<file path="src/rtl/instruction_fetch_pkg.sv">
// Shared definitions for the instruction fetch unit.
// Holds the FSM state encoding, reset PC default, instruction field positions
// and the packed control bundle handed to the next-PC selector.
package instruction_fetch_pkg;

    typedef enum logic [1:0] {
        ST_IDLE  = 2'd0,
        ST_FETCH = 2'd1,
        ST_HOLD  = 2'd2,
        ST_ERROR = 2'd3
    } fetch_state_t;

    localparam logic [31:0] RESET_PC_DEFAULT = 32'h0000_0000;
    localparam int unsigned TIMEOUT_DEFAULT  = 16;

    // Jump index field of a J-type instruction.
    localparam int JUMP_IDX_MSB = 25;
    localparam int JUMP_IDX_LSB = 0;
    localparam int JUMP_IDX_W   = JUMP_IDX_MSB - JUMP_IDX_LSB + 1;

    // Region bits of PC+4 preserved by a J-type target.
    localparam int PC_REGION_MSB = 31;
    localparam int PC_REGION_LSB = 28;

    localparam logic [31:0] PC_STEP = 32'd4;

    // Control lines that steer next-PC selection for the held instruction.
    typedef struct packed {
        logic branch;
        logic nbranch;
        logic zero;
        logic jmp;
        logic jal;
        logic jr;
    } pc_ctrl_t;

    // Sequential PC; wraps naturally modulo 2^32.
    function automatic logic [31:0] pc_plus4(input logic [31:0] pc);
        return pc + PC_STEP;
    endfunction

endpackage

</file>
<file path="src/rtl/instruction_fetch_next_pc_select.sv">
// Purpose: combinational next-PC mux for the held instruction (jr > j/jal > branch > seq).
// Latency: purely combinational, zero cycles.
// Backpressure: none; the caller decides when the result is sampled.
//
// Ports:
//   jump_index   : instruction[25:0] of the held instruction
//   opcplus4     : PC of held instruction plus 4
//   ctrl         : branch/nbranch/zero/jmp/jal/jr bundle
//   add_result   : branch target
//   read_data_1  : register jump target
//   next_pc      : selected target with bits [1:0] forced to zero
//   misaligned   : selected target had nonzero bits [1:0]
module next_pc_select
    import instruction_fetch_pkg::*;
(
    input  logic [JUMP_IDX_W-1:0] jump_index,
    input  logic [31:0]           opcplus4,
    input  pc_ctrl_t              ctrl,
    input  logic [31:0]           add_result,
    input  logic [31:0]           read_data_1,
    output logic [31:0]           next_pc,
    output logic                  misaligned
);

    logic        take_branch;
    logic [31:0] raw_pc;

    always_comb begin
        take_branch = (ctrl.branch & ctrl.zero) | (ctrl.nbranch & ~ctrl.zero);
        raw_pc      = opcplus4;
        if (ctrl.jr) begin
            raw_pc = read_data_1;
        end else if (ctrl.jmp | ctrl.jal) begin
            raw_pc = {opcplus4[PC_REGION_MSB:PC_REGION_LSB], jump_index, 2'b00};
        end else if (take_branch) begin
            raw_pc = add_result;
        end
    end

    // Word alignment is enforced here; the flag lets the top report it.
    assign misaligned = |raw_pc[1:0];
    assign next_pc    = {raw_pc[31:2], 2'b00};

endmodule

</file>
<file path="src/rtl/instruction_fetch.sv">
// Purpose: instruction fetch FSM (IDLE/FETCH/HOLD/ERROR) with PC, timeout counter and held instruction.
// Latency: word captured on the imem_valid cycle, inst_valid the next cycle; advance -> FETCH next cycle.
// Backpressure: instruction held in HOLD until advance; FETCH times out into a sticky ERROR.
//
// Ports:
//   clk, rst                : single clock, synchronous active-high reset
//   imem_req/imem_addr      : read request, address = PC, asserted only in FETCH
//   imem_rdata/imem_valid   : returned word, honoured only in FETCH
//   instruction/opcplus4    : held word and its PC+4, valid while inst_valid
//   advance                 : downstream consumed the held instruction
//   branch..jr, add_result,
//   read_data_1             : next-PC controls, sampled on HOLD && advance only
//   misaligned              : one-cycle pulse when the chosen target was not word aligned
//   fetch_timeout           : sticky, set while in ERROR
module instruction_fetch
    import instruction_fetch_pkg::*;
#(
    parameter logic [31:0] RESET_PC = RESET_PC_DEFAULT,
    parameter int unsigned TIMEOUT  = TIMEOUT_DEFAULT
) (
    input  logic        clk,
    input  logic        rst,
    output logic        imem_req,
    output logic [31:0] imem_addr,
    input  logic [31:0] imem_rdata,
    input  logic        imem_valid,
    output logic [31:0] instruction,
    output logic [31:0] opcplus4,
    output logic        inst_valid,
    input  logic        advance,
    input  logic        branch,
    input  logic        nbranch,
    input  logic        zero,
    input  logic        jmp,
    input  logic        jal,
    input  logic        jr,
    input  logic [31:0] add_result,
    input  logic [31:0] read_data_1,
    output logic        misaligned,
    output logic        fetch_timeout
);

    // Counter must be able to hold TIMEOUT itself.
    localparam int             CNT_W       = $clog2(TIMEOUT + 1);
    localparam logic [CNT_W-1:0] TIMEOUT_CNT = CNT_W'(TIMEOUT);
    localparam logic [CNT_W-1:0] CNT_ONE     = CNT_W'(1);

    fetch_state_t     state;
    fetch_state_t     state_nxt;
    logic [31:0]      pc;
    logic [CNT_W-1:0] wait_cnt;
    logic [CNT_W-1:0] wait_cnt_inc;

    logic             load_inst;
    logic             load_pc;
    logic             cnt_clr;
    logic             cnt_step;

    pc_ctrl_t         ctrl;
    logic [31:0]      sel_next_pc;
    logic             sel_misaligned;

    always_comb begin
        ctrl         = '0;
        ctrl.branch  = branch;
        ctrl.nbranch = nbranch;
        ctrl.zero    = zero;
        ctrl.jmp     = jmp;
        ctrl.jal     = jal;
        ctrl.jr      = jr;
    end

    next_pc_select u_next_pc_select (
        .jump_index  (instruction[JUMP_IDX_MSB:JUMP_IDX_LSB]),
        .opcplus4    (opcplus4),
        .ctrl        (ctrl),
        .add_result  (add_result),
        .read_data_1 (read_data_1),
        .next_pc     (sel_next_pc),
        .misaligned  (sel_misaligned)
    );

    assign wait_cnt_inc = wait_cnt + CNT_ONE;

    // Next-state and control strobes.
    always_comb begin
        state_nxt = state;
        load_inst = 1'b0;
        load_pc   = 1'b0;
        cnt_clr   = 1'b0;
        cnt_step  = 1'b0;
        case (state)
            ST_IDLE: begin
                state_nxt = ST_FETCH;
                cnt_clr   = 1'b1;
            end
            ST_FETCH: begin
                // A response arriving on the final allowed cycle still wins.
                if (imem_valid) begin
                    state_nxt = ST_HOLD;
                    load_inst = 1'b1;
                end else begin
                    cnt_step = 1'b1;
                    if (wait_cnt_inc == TIMEOUT_CNT) begin
                        state_nxt = ST_ERROR;
                    end
                end
            end
            ST_HOLD: begin
                if (advance) begin
                    state_nxt = ST_FETCH;
                    load_pc   = 1'b1;
                    cnt_clr   = 1'b1;
                end
            end
            ST_ERROR: begin
                state_nxt = ST_ERROR;
            end
            default: begin
                state_nxt = ST_IDLE;
            end
        endcase
    end

    // Status outputs decode directly from the state register.
    always_comb begin
        imem_req      = (state == ST_FETCH);
        inst_valid    = (state == ST_HOLD);
        fetch_timeout = (state == ST_ERROR);
        imem_addr     = pc;
    end

    always_ff @(posedge clk) begin
        if (rst) begin
            state       <= ST_IDLE;
            pc          <= RESET_PC;
            instruction <= '0;
            opcplus4    <= '0;
            wait_cnt    <= '0;
            misaligned  <= 1'b0;
        end else begin
            state      <= state_nxt;
            // Pulse lasts exactly the first FETCH cycle after the redirect.
            misaligned <= load_pc & sel_misaligned;

            if (load_pc) begin
                pc <= sel_next_pc;
            end

            if (load_inst) begin
                instruction <= imem_rdata;
                opcplus4    <= pc_plus4(pc);
            end

            if (cnt_clr) begin
                wait_cnt <= '0;
            end else if (cnt_step) begin
                wait_cnt <= wait_cnt_inc;
            end
        end
    end

endmodule

</file>
<file path="config.mk">
export PLATFORM = asap7
export DESIGN_NAME = instruction_fetch
export DESIGN_NICKNAME = d
export VERILOG_FILES = /design/src/rtl/instruction_fetch_pkg.sv /design/src/rtl/instruction_fetch_next_pc_select.sv /design/src/rtl/instruction_fetch.sv
export SDC_FILE = /design/constraint.sdc
export NUM_CORES = 1
export LEC_CHECK = 0
export ABC_AREA = 1
export BUFFER_PORTS_ARGS = -buffer_cell BUFx2_ASAP7_75t_R
export CAP_MARGIN = 20
export CORE_UTILIZATION = 30
export CORNER = BC
export DETAILED_ROUTE_END_ITERATION = 16
export GPL_TIMING_DRIVEN = 1
export SETUP_SLACK_MARGIN = 40.0
export SYNTH_ARGS = -nofsm -noshare
export SYNTH_HDL_FRONTEND = slang
export SYNTH_SLANG_ARGS = --single-unit
</file>
<file path="constraint.sdc">
# times in ps, capacitances in fF
create_clock -name clk -period 250 [get_ports clk]
set_input_delay 12.5 -clock clk [delete_from_list [all_inputs] [get_ports clk]]
set_output_delay 12.5 -clock clk [all_outputs]
set_load 2 [all_outputs]
</file>
==> summary.md, run 1 <==
| Metric | Value |
|---|---|
| Status | complete, no violations |
| Clock-pin slew on the worst setup and hold paths | 27 ps |
| H-tree levels | 3 |
| Row count | 64 |
| Die Wd | 19.5 µm |
| Adder-Cell Fraction of Synth Area | 0% |
| Worst path required time | 293 ps |
| Complex-gate fraction of the synthesized area | 38.8% |
| Pwr per Cell Area | 11400 nW/µm² |
| Area grow syn2layout | 35.0% |
| Gp weighted congestion | 0.557 |
| Final setup margin | 49.6 ps |
| Rel. slew slack | 57.0% |
| Fmax | 4990 MHz |
| LEAKAGE | 0.0736 µW |
| Synth Flop Type | DFFHQNx1 |
| Initial Util | 30.4% |
| Vias in the first global route | 8019 |
| N_diodes | 0 |
| TritonCTS clock tree | built |
| Max Slew Vio Count | 0 |
| Initial DRT Pass Iterations | 3 |
| Finished Layout Cells | 1284 |
| Setup bufs post-CTS | 0 |
| Worst skew pair latency | 52 ps |
| WL per Instance | 2.08 µm |
| ANT nets after route | 0 |
| Post-place setup slack | 51.6 ps |
| Post-synth top area share | 31.9% |
| Via count | 8194 |
| First-pass GRT wire length | 4140 µm |
| CTS Buf Count | 9 |
| Avg Cell Area, Syn | 0.117 µm² |
| Placed cell count | 1076 |
| CP Max Fanout | 24 |
| Cell with the most instances after synthesis | INVx1 |
| Synth cell count leaders | 116 x INVx1, 100 x DFFHQNx1, 85 x AOI21x1, 81 x NAND2x1, 74 x AO21x1 |
| Cell variety after synth | 29 |
| Total grt overflow | 0 |
| Total Nets Final | 1257 |
| Largest net degree at the start of global routing | 46 |
| HP Class | input pin to register |
| PortBufs | 201 |
| Largest area contributor in the netlist | DFFHQNx1 |
| Worst vdd ir | 2500 µV |
| Final WL | 2670 µm |
| Clock Skew | 5.01 ps |
| Synthesis Warnings | 1 |
| Ports | 206 |
| Post-synth ARST share | 0% |
| Full die area | 378 µm² |
| Pin slew with the least headroom to its limit | 138 ps |
| Post-synthesis register bit count | 100 |
| Worst Setup End Kind | register |
| Cell Area, Synth | 91.4 µm² |
| DR iter-0 viols | 85 |
| XOR/XNOR share of the synthesized area | 1.40% |
| Area contributors post-synth | DFFHQNx1 32%, AOI21x1 11%, OAI21x1 8.9%, NAND2x1 7.8%, OA21x2 7.1% |
| DRC | 0 |
| Tcrit/Tclk final | 80.2% |
| All-Layer GR Usage | 8.58% |
| Final Hold Viols | 0 |
| Final min period | 200 ps |
| Max-cap violations | 0 |
| Hpwl dp | 1980 µm |
| Maximum clock insertion buffer count | 2 |
| RSZ-0062 raised after global routing | false |
| Core area | 300 µm² |
| Fill cells | 1630 |
| Count of final setup violators | 0 |
| Setup crit start kind | register |
| CTS root buffer | BUFx4 |
| Register area share after synthesis | 31.9% |
| Synthesized netlist cell count | 778 |
| CTS Sinks | 100 |
| Layout cell share with drive strength beyond 1 | 46.5% |
| Crit path kind | register to register |
| Vias per std cell | 6.38 |
| Die Span Y | 19.5 µm |
| Combinational family with the most area after synthesis | compound AO/OA/AOI/OAI gates |
| CP arrival | 244 ps |
| Simple-Gate Fraction of Synth Area | 17.9% |
| Setup TNS | 0 ps |
-- cells in the final DEF, fill, tap and decap left out, types with 2 or more instances in the layout --
| master | Yosys | routed |
|---|---|---|
| AND2x2 | 8 | 8 |
| AND3x1 | 10 | 9 |
| AO21x1 | 74 | 74 |
| AO22x1 | 14 | 14 |
| AO22x2 | 9 | 9 |
| AO32x1 | 3 | 3 |
| AOI21x1 | 85 | 85 |
| BUFx2 | 42 | 393 |
| BUFx3 | 5 | 12 |
| BUFx4 | 0 | 9 |
| BUFx6f | 2 | 3 |
| DFFHQNx1 | 100 | 100 |
| INVx1 | 116 | 114 |
| INVx2 | 4 | 6 |
| INVx6 | 0 | 4 |
| NAND2x1 | 81 | 81 |
| NAND2x2 | 5 | 5 |
| NAND3x1 | 2 | 2 |
| NOR2x1 | 56 | 56 |
| NOR2x2 | 9 | 9 |
| OA21x2 | 64 | 64 |
| OAI21x1 | 70 | 70 |
| OAI22x1 | 4 | 4 |
| TIELOx1 | 1 | 4 |
| XOR2x2 | 8 | 8 |
-- critical path, stage by stage (launching register included) --
cell	delay, ps
DFFHQNx1	57
INVx2	13
NOR2x2	15
NAND2x2	16
INVx2	38
OA21x2	29
OA21x2	16
-- logic make-up (layout without fill, tap and decap cells) --
family,Yosys count,count (layout)
AOI/OAI and AO/OA,325,325
xor gates and xnor gates,8,8
buffers and inverters,169,544
DFF,100,100
other,1,4
and+or+nand+nor,175,175
-- state kept, by name (all words and copies together) (netlist names) --
signal,flops
imem_addr,30
instruction,32
misaligned,1
opcplus4,30
state,2
wait_cnt,5
-- stage by stage --
step / total power (µW) / util, % / instance area [µm²] / hold slack (ps)
global placement: 999 / 35.8 / 108 / 28.4
floorplan: 904 / - / 91.5 / 16.6
finish: 1400 / 41.1 / 123 / 1.94
CTS: 1410 / 41.0 / 123 / 0.395
global route: 1440 / 41.1 / 123 / 0.155
detailed placement: 1000 / 35.8 / 108 / 28.5
-- metal layers --
metal / share of wire (%) / wire length [µm] / track usage, %
M3: 47 / 1270 / 17.4
M6: 0 / 0 / 0
M7: 0 / 0 / 0
M5: 3.8 / 100 / 2.17
M4: 8.1 / 217 / 3.06
M2: 41 / 1080 / 18.9
-- repair_timing --
action	4_1_cts	5_1_grt
hold buffers	192	0
setup endpoints to repair	0	19
gates resized for setup	0	2
endpoints found under the hold margin	66	0
-- layout make-up --
| cell class | count | area, µm² | share of cell area [%] |
|---|---|---|---|
| sequential | 100 | 29.2 | 23.6 |
| inverter | 120 | 5.34 | 4.33 |
| clock buffer | 10 | 1.04 | 0.839 |
| timing repair buffer | 408 | 30.1 | 24.4 |
| clock inverter | 6 | 0.685 | 0.555 |
| tie | 4 | 0.175 | 0.142 |
| tap | 128 | 3.73 | 3.03 |
| multi-input combinational | 508 | 53.1 | 43.0 |
-- final timing paths --
check | startpoint | end | slack (ps) | cells past startpoint
setup / recovery | state[1]$_SDFFE_PP0P_ | opcplus4[14]$_SDFFE_PP0P_ | 50 | 6
hold / removal | add_result[22] | imem_addr[22]$_SDFFE_PP0P_ | 2 | 6
setup reg to reg | state[1]$_SDFFE_PP0P_ | opcplus4[14]$_SDFFE_PP0P_ | 50 | 6
hold reg to reg | opcplus4[11]$_SDFFE_PP0P_ | opcplus4[11]$_SDFFE_PP0P_ | 37 | 1
-- power by group --
group,internal [µW],total (µW),switching [µW]
Clock,120,364,245
Combinational,180,375,194
Sequential,641,662,20.6
Total,941,1400,460
Note: power is estimated with default switching activity, not from simulation.
==> inputs of run 2 (changes only) <==
--- a/config.mk
+++ b/config.mk
@@ -5,7 +5,7 @@
 export SDC_FILE = /design/constraint.sdc
 export NUM_CORES = 1
 export LEC_CHECK = 0
-export ABC_AREA = 1
+export ABC_AREA = 0
 export BUFFER_PORTS_ARGS = -buffer_cell BUFx2_ASAP7_75t_R
 export CAP_MARGIN = 20
 export CORE_UTILIZATION = 30
==> constraint.sdc (replaced) <==
# times in ps, capacitances in fF
create_clock -name clk -period 202 [get_ports clk]
set_input_delay 10.1 -clock clk [delete_from_list [all_inputs] [get_ports clk]]
set_output_delay 10.1 -clock clk [all_outputs]
set_load 2 [all_outputs]
==> summary.md, run 2 <==
| Metric | Value |
|---|---|
| Register area share after synthesis | 33.0% (was 31.9%) |
| Avg Cell Area, Syn | 0.123 µm² (was 0.117 µm²) |
| Area contributors post-synth | DFFHQNx1 33%, OA211x2 13%, AO211x2 6.9%, INVx1 6.3%, BUFx2 5.4% (was DFFHQNx1 32%, AOI21x1 11%, OAI21x1 8.9%, NAND2x1 7.8%, OA21x2 7.1%) |
| Register area | 29.2 µm² (about the same) |
| WL per Instance | 2.27 µm (was 2.08 µm) |
| Critical Path Max Stage Delay | 47 ps (was 57 ps) |
| Initial Util | 30.3% (was 30.4%) |
| GR peak layer | M2 (unchanged) |
| Die Span Y | 19.2 µm (was 19.5 µm) |
| Cell with the most instances after synthesis | INVx1 (unchanged) |
| Die Wd | 19.2 µm (was 19.5 µm) |
| Pin slew with the least headroom to its limit | 102 ps (was 138 ps) |
| Crit path kind | register to register (unchanged) |
| Worst vdd ir | 4020 µV (was 2500 µV) |
| Post-synth ARST share | 0% (unchanged) |
| Vias in the first global route | 7564 (was 8019) |
| CTS Buf Count | 9 (unchanged) |
| CP Max Fanout | 5 (was 24) |
| Max Slew Vio Count | 0 (unchanged) |
| Pwr per Cell Area | 14600 nW/µm² (was 11400 nW/µm²) |
| Worst skew pair latency | 52 ps (about the same) |
| Hpwl dp | 1920 µm (was 1980 µm) |
| Area grow syn2layout | 36.9% (was 35.0%) |
| Synthesis Warnings | 1 (unchanged) |
| Violated checks | setup timing |
| DRC | 0 (unchanged) |
| Rel. slew slack | 68.0% (was 57.0%) |
| Post-synth top area share | 33.0% (was 31.9%) |
| Synthesized netlist cell count | 719 (was 778) |
| Count of final setup violators | 1 (was 0) |
| Maximum clock insertion buffer count | 2 (unchanged) |
| LEAKAGE | 0.0820 µW (was 0.0736 µW) |
| Synth Flop Type | DFFHQNx1 (unchanged) |
| Largest area contributor in the netlist | DFFHQNx1 (unchanged) |
| Core area | 291 µm² (was 300 µm²) |
| Vias per std cell | 6.66 (was 6.38) |
| Largest Register | instruction (unchanged) |
| Max-cap violations | 0 (unchanged) |
| Final Hold Viols | 0 (unchanged) |
| Worst Setup End Kind | register (unchanged) |
| Full die area | 367 µm² (was 378 µm²) |
| Clock Skew | 4.38 ps (was 5.01 ps) |
| All-Layer GR Usage | 8.53% (was 8.58%) |
| Layout cell share with drive strength beyond 1 | 58.7% (was 46.5%) |
| Fmax | 4930 MHz (was 4990 MHz) |
| Post-place setup slack | -4.90 ps (was 51.6 ps) |
| Total grt overflow | 0 (unchanged) |
| Worst r2r src | imem_addr[2]$_SDFFE_PP0P_ (was state[1]$_SDFFE_PP0P_) |
| RSZ-0062 raised after global routing | true (was false) |
| CP startpoint | imem_addr[2]$_SDFFE_PP0P_ (was state[1]$_SDFFE_PP0P_) |
| Setup TNS | -0.680 ps (was 0 ps) |
| Ports | 206 (unchanged) |
| Post-synthesis register bit count | 100 (unchanged) |
| M2 Usage GRT | 18.7% (was 18.9%) |
| M3 Usage GRT | 17.0% (was 17.4%) |
| PortBufs | 201 (unchanged) |
| Fill cells | 1477 (was 1630) |
| Total Nets Final | 1158 (was 1257) |
| Cell variety after synth | 31 (was 29) |
| Gp weighted congestion | 0.562 (was 0.557) |
| Max reg flops | 32 (unchanged) |
| Critical path, cell by cell | OR5x2 > OR4x1 > OR4x1 > XNOR2x2 > OA21x2 (was INVx2 > NOR2x2 > NAND2x2 > INVx2 > OA21x2 > OA21x2) |
| Final min period | 203 ps (was 200 ps) |
| Initial DRT Pass Iterations | 4 (was 3) |
| TritonCTS clock tree | built (unchanged) |
| CTS Sinks | 100 (unchanged) |
| Status | finished, violations left (was complete, no violations) |
| CTS root buffer | BUFx4 (unchanged) |
| ANT nets after route | 0 (unchanged) |
| Setup crit start kind | register (unchanged) |
| Area taken by multi-input logic gates | 48.8 µm² (was 53.1 µm²) |
| Worst path required time | 245 ps (was 293 ps) |
| Most frequent cells in the layout | 302 x BUFx2, 125 x INVx1, 98 x DFFHQNx1 (was 393 x BUFx2, 114 x INVx1, 100 x DFFHQNx1) |
| Row count | 63 (was 64) |
| CP arrival | 246 ps (was 244 ps) |
| Most common cell after layout, fill and taps aside | BUFx2 (unchanged) |
| Largest net degree at the start of global routing | 39 (was 46) |
| HP Class | input pin to register (unchanged) |
| Via count | 7880 (was 8194) |
| First-pass GRT wire length | 3920 µm (was 4140 µm) |
| Crit-path most repeated cell | OR4x1 |
| Final WL | 2680 µm (was 2670 µm) |
| H-tree levels | 3 (unchanged) |
| Tcrit/Tclk final | 100% (was 80.2%) |
| Synth cell count leaders | 128 x INVx1, 100 x DFFHQNx1, 97 x OA211x2, 65 x BUFx2 (was 116 x INVx1, 100 x DFFHQNx1, 85 x AOI21x1, 81 x NAND2x1, 74 x AO21x1) |
| Cell Area, Synth | 88.3 µm² (was 91.4 µm²) |
| Clock-pin slew on the worst setup and hold paths | 24 ps (was 27 ps) |
| Final setup margin | -0.680 ps (was 49.6 ps) |
| DR iter-0 viols | 170 (was 85) |
| Hold Startpoint | add_result[27] (was add_result[22]) |
| N_diodes | 0 (unchanged) |
| Slowest stage cell, crit path | OR5x2 (was DFFHQNx1) |
| M4 Use GR | 3.27% (was 3.06%) |
[run 2: final cells by class]
| cell class | instances | area share, % |
|---|---|---|
| Multi-Input combinational cell | 422 | 40.4 |
| Inverter | 128 | 4.71 |
| Sequential cell | 100 | 24.1 |
| Timing Repair Buffer | 387 | 26.0 |
| Tie cell | 4 | 0.145 |
| Tap cell | 126 | 3.04 |
| Clock buffer | 14 | 1.40 |
| Clock inverter | 2 | 0.145 |
[run 2: path summary, 6_finish.rpt]
check | endpoint | slack (ps) | cells after the start
hold / removal | imem_addr[27]$_SDFFE_PP0P_ | 3 | 5
setup reg to reg | opcplus4[31]$_SDFFE_PP0P_ | -0.7 | 5
hold reg to reg | opcplus4[30]$_SDFFE_PP0P_ | 48 | 2
setup / recovery | opcplus4[31]$_SDFFE_PP0P_ | -0.7 | 5
[run 2: kinds of logic after synthesis]
kind of cell	count (synthesis)	share of synthesized area, %
buffers and inverters	196	12.2
AND/OR/NAND/NOR	182	18.9
AO/OA/AOI/OAI	231	34.2
other	1	0.0495
flip-flops	100	33.0
XOR/XNOR	9	1.67
[run 2: through the flow]
step | std cells | hold slack, ps | utilization [%] | instance area, µm² | total power [µW]
6_report | 1183 | 2.92 | 41.5 | 121 | 1770
3_5_place_dp | 1038 | 41.3 | 36.8 | 107 | 1240
2_1_floorplan | 722 | 27.9 | - | 88.7 | 1110
5_1_grt | 1183 | 0.0585 | 41.5 | 121 | 1810
3_3_place_gp | 1038 | 41.1 | 36.8 | 107 | 1240
4_1_cts | 1165 | 0.636 | 40.4 | 118 | 1750
[run 2: repair_timing]
| item | CTS | global route |
|---|---|---|
| resized for setup | 13 | 45 |
| setup buffers | 9 | 13 |
| hold buffers | 101 | 2 |
| cloned | 1 | 3 |
| setup endpoints to repair | 75 | 91 |
| pin swaps | 17 | 77 |
| endpoints found under the hold margin | 72 | 2 |
[run 2: critical path, delay by kind of cell, from the launching register on]
family | cells | cell delay, ps
AND/OR/NAND/NOR | 3 | 116
AO/OA/AOI/OAI | 1 | 15
XOR/XNOR | 1 | 22
flip-flops | 1 | 41
[run 2: report_power, final]
part / total [µW] / internal, µW / switching (µW)
sequential: 820 / 795 / 24.5
clock: 476 / 210 / 266
combinational: 472 / 251 / 221
total: 1770 / 1260 / 512
[run 2: metal layers]
metal  vias to the layer above  wire [µm]
M7                           -          0
M6                           0          0
M5                           0        110
M4                         108        280
M3                         494       1240
M2                        4148       1050
M1                        3130          -
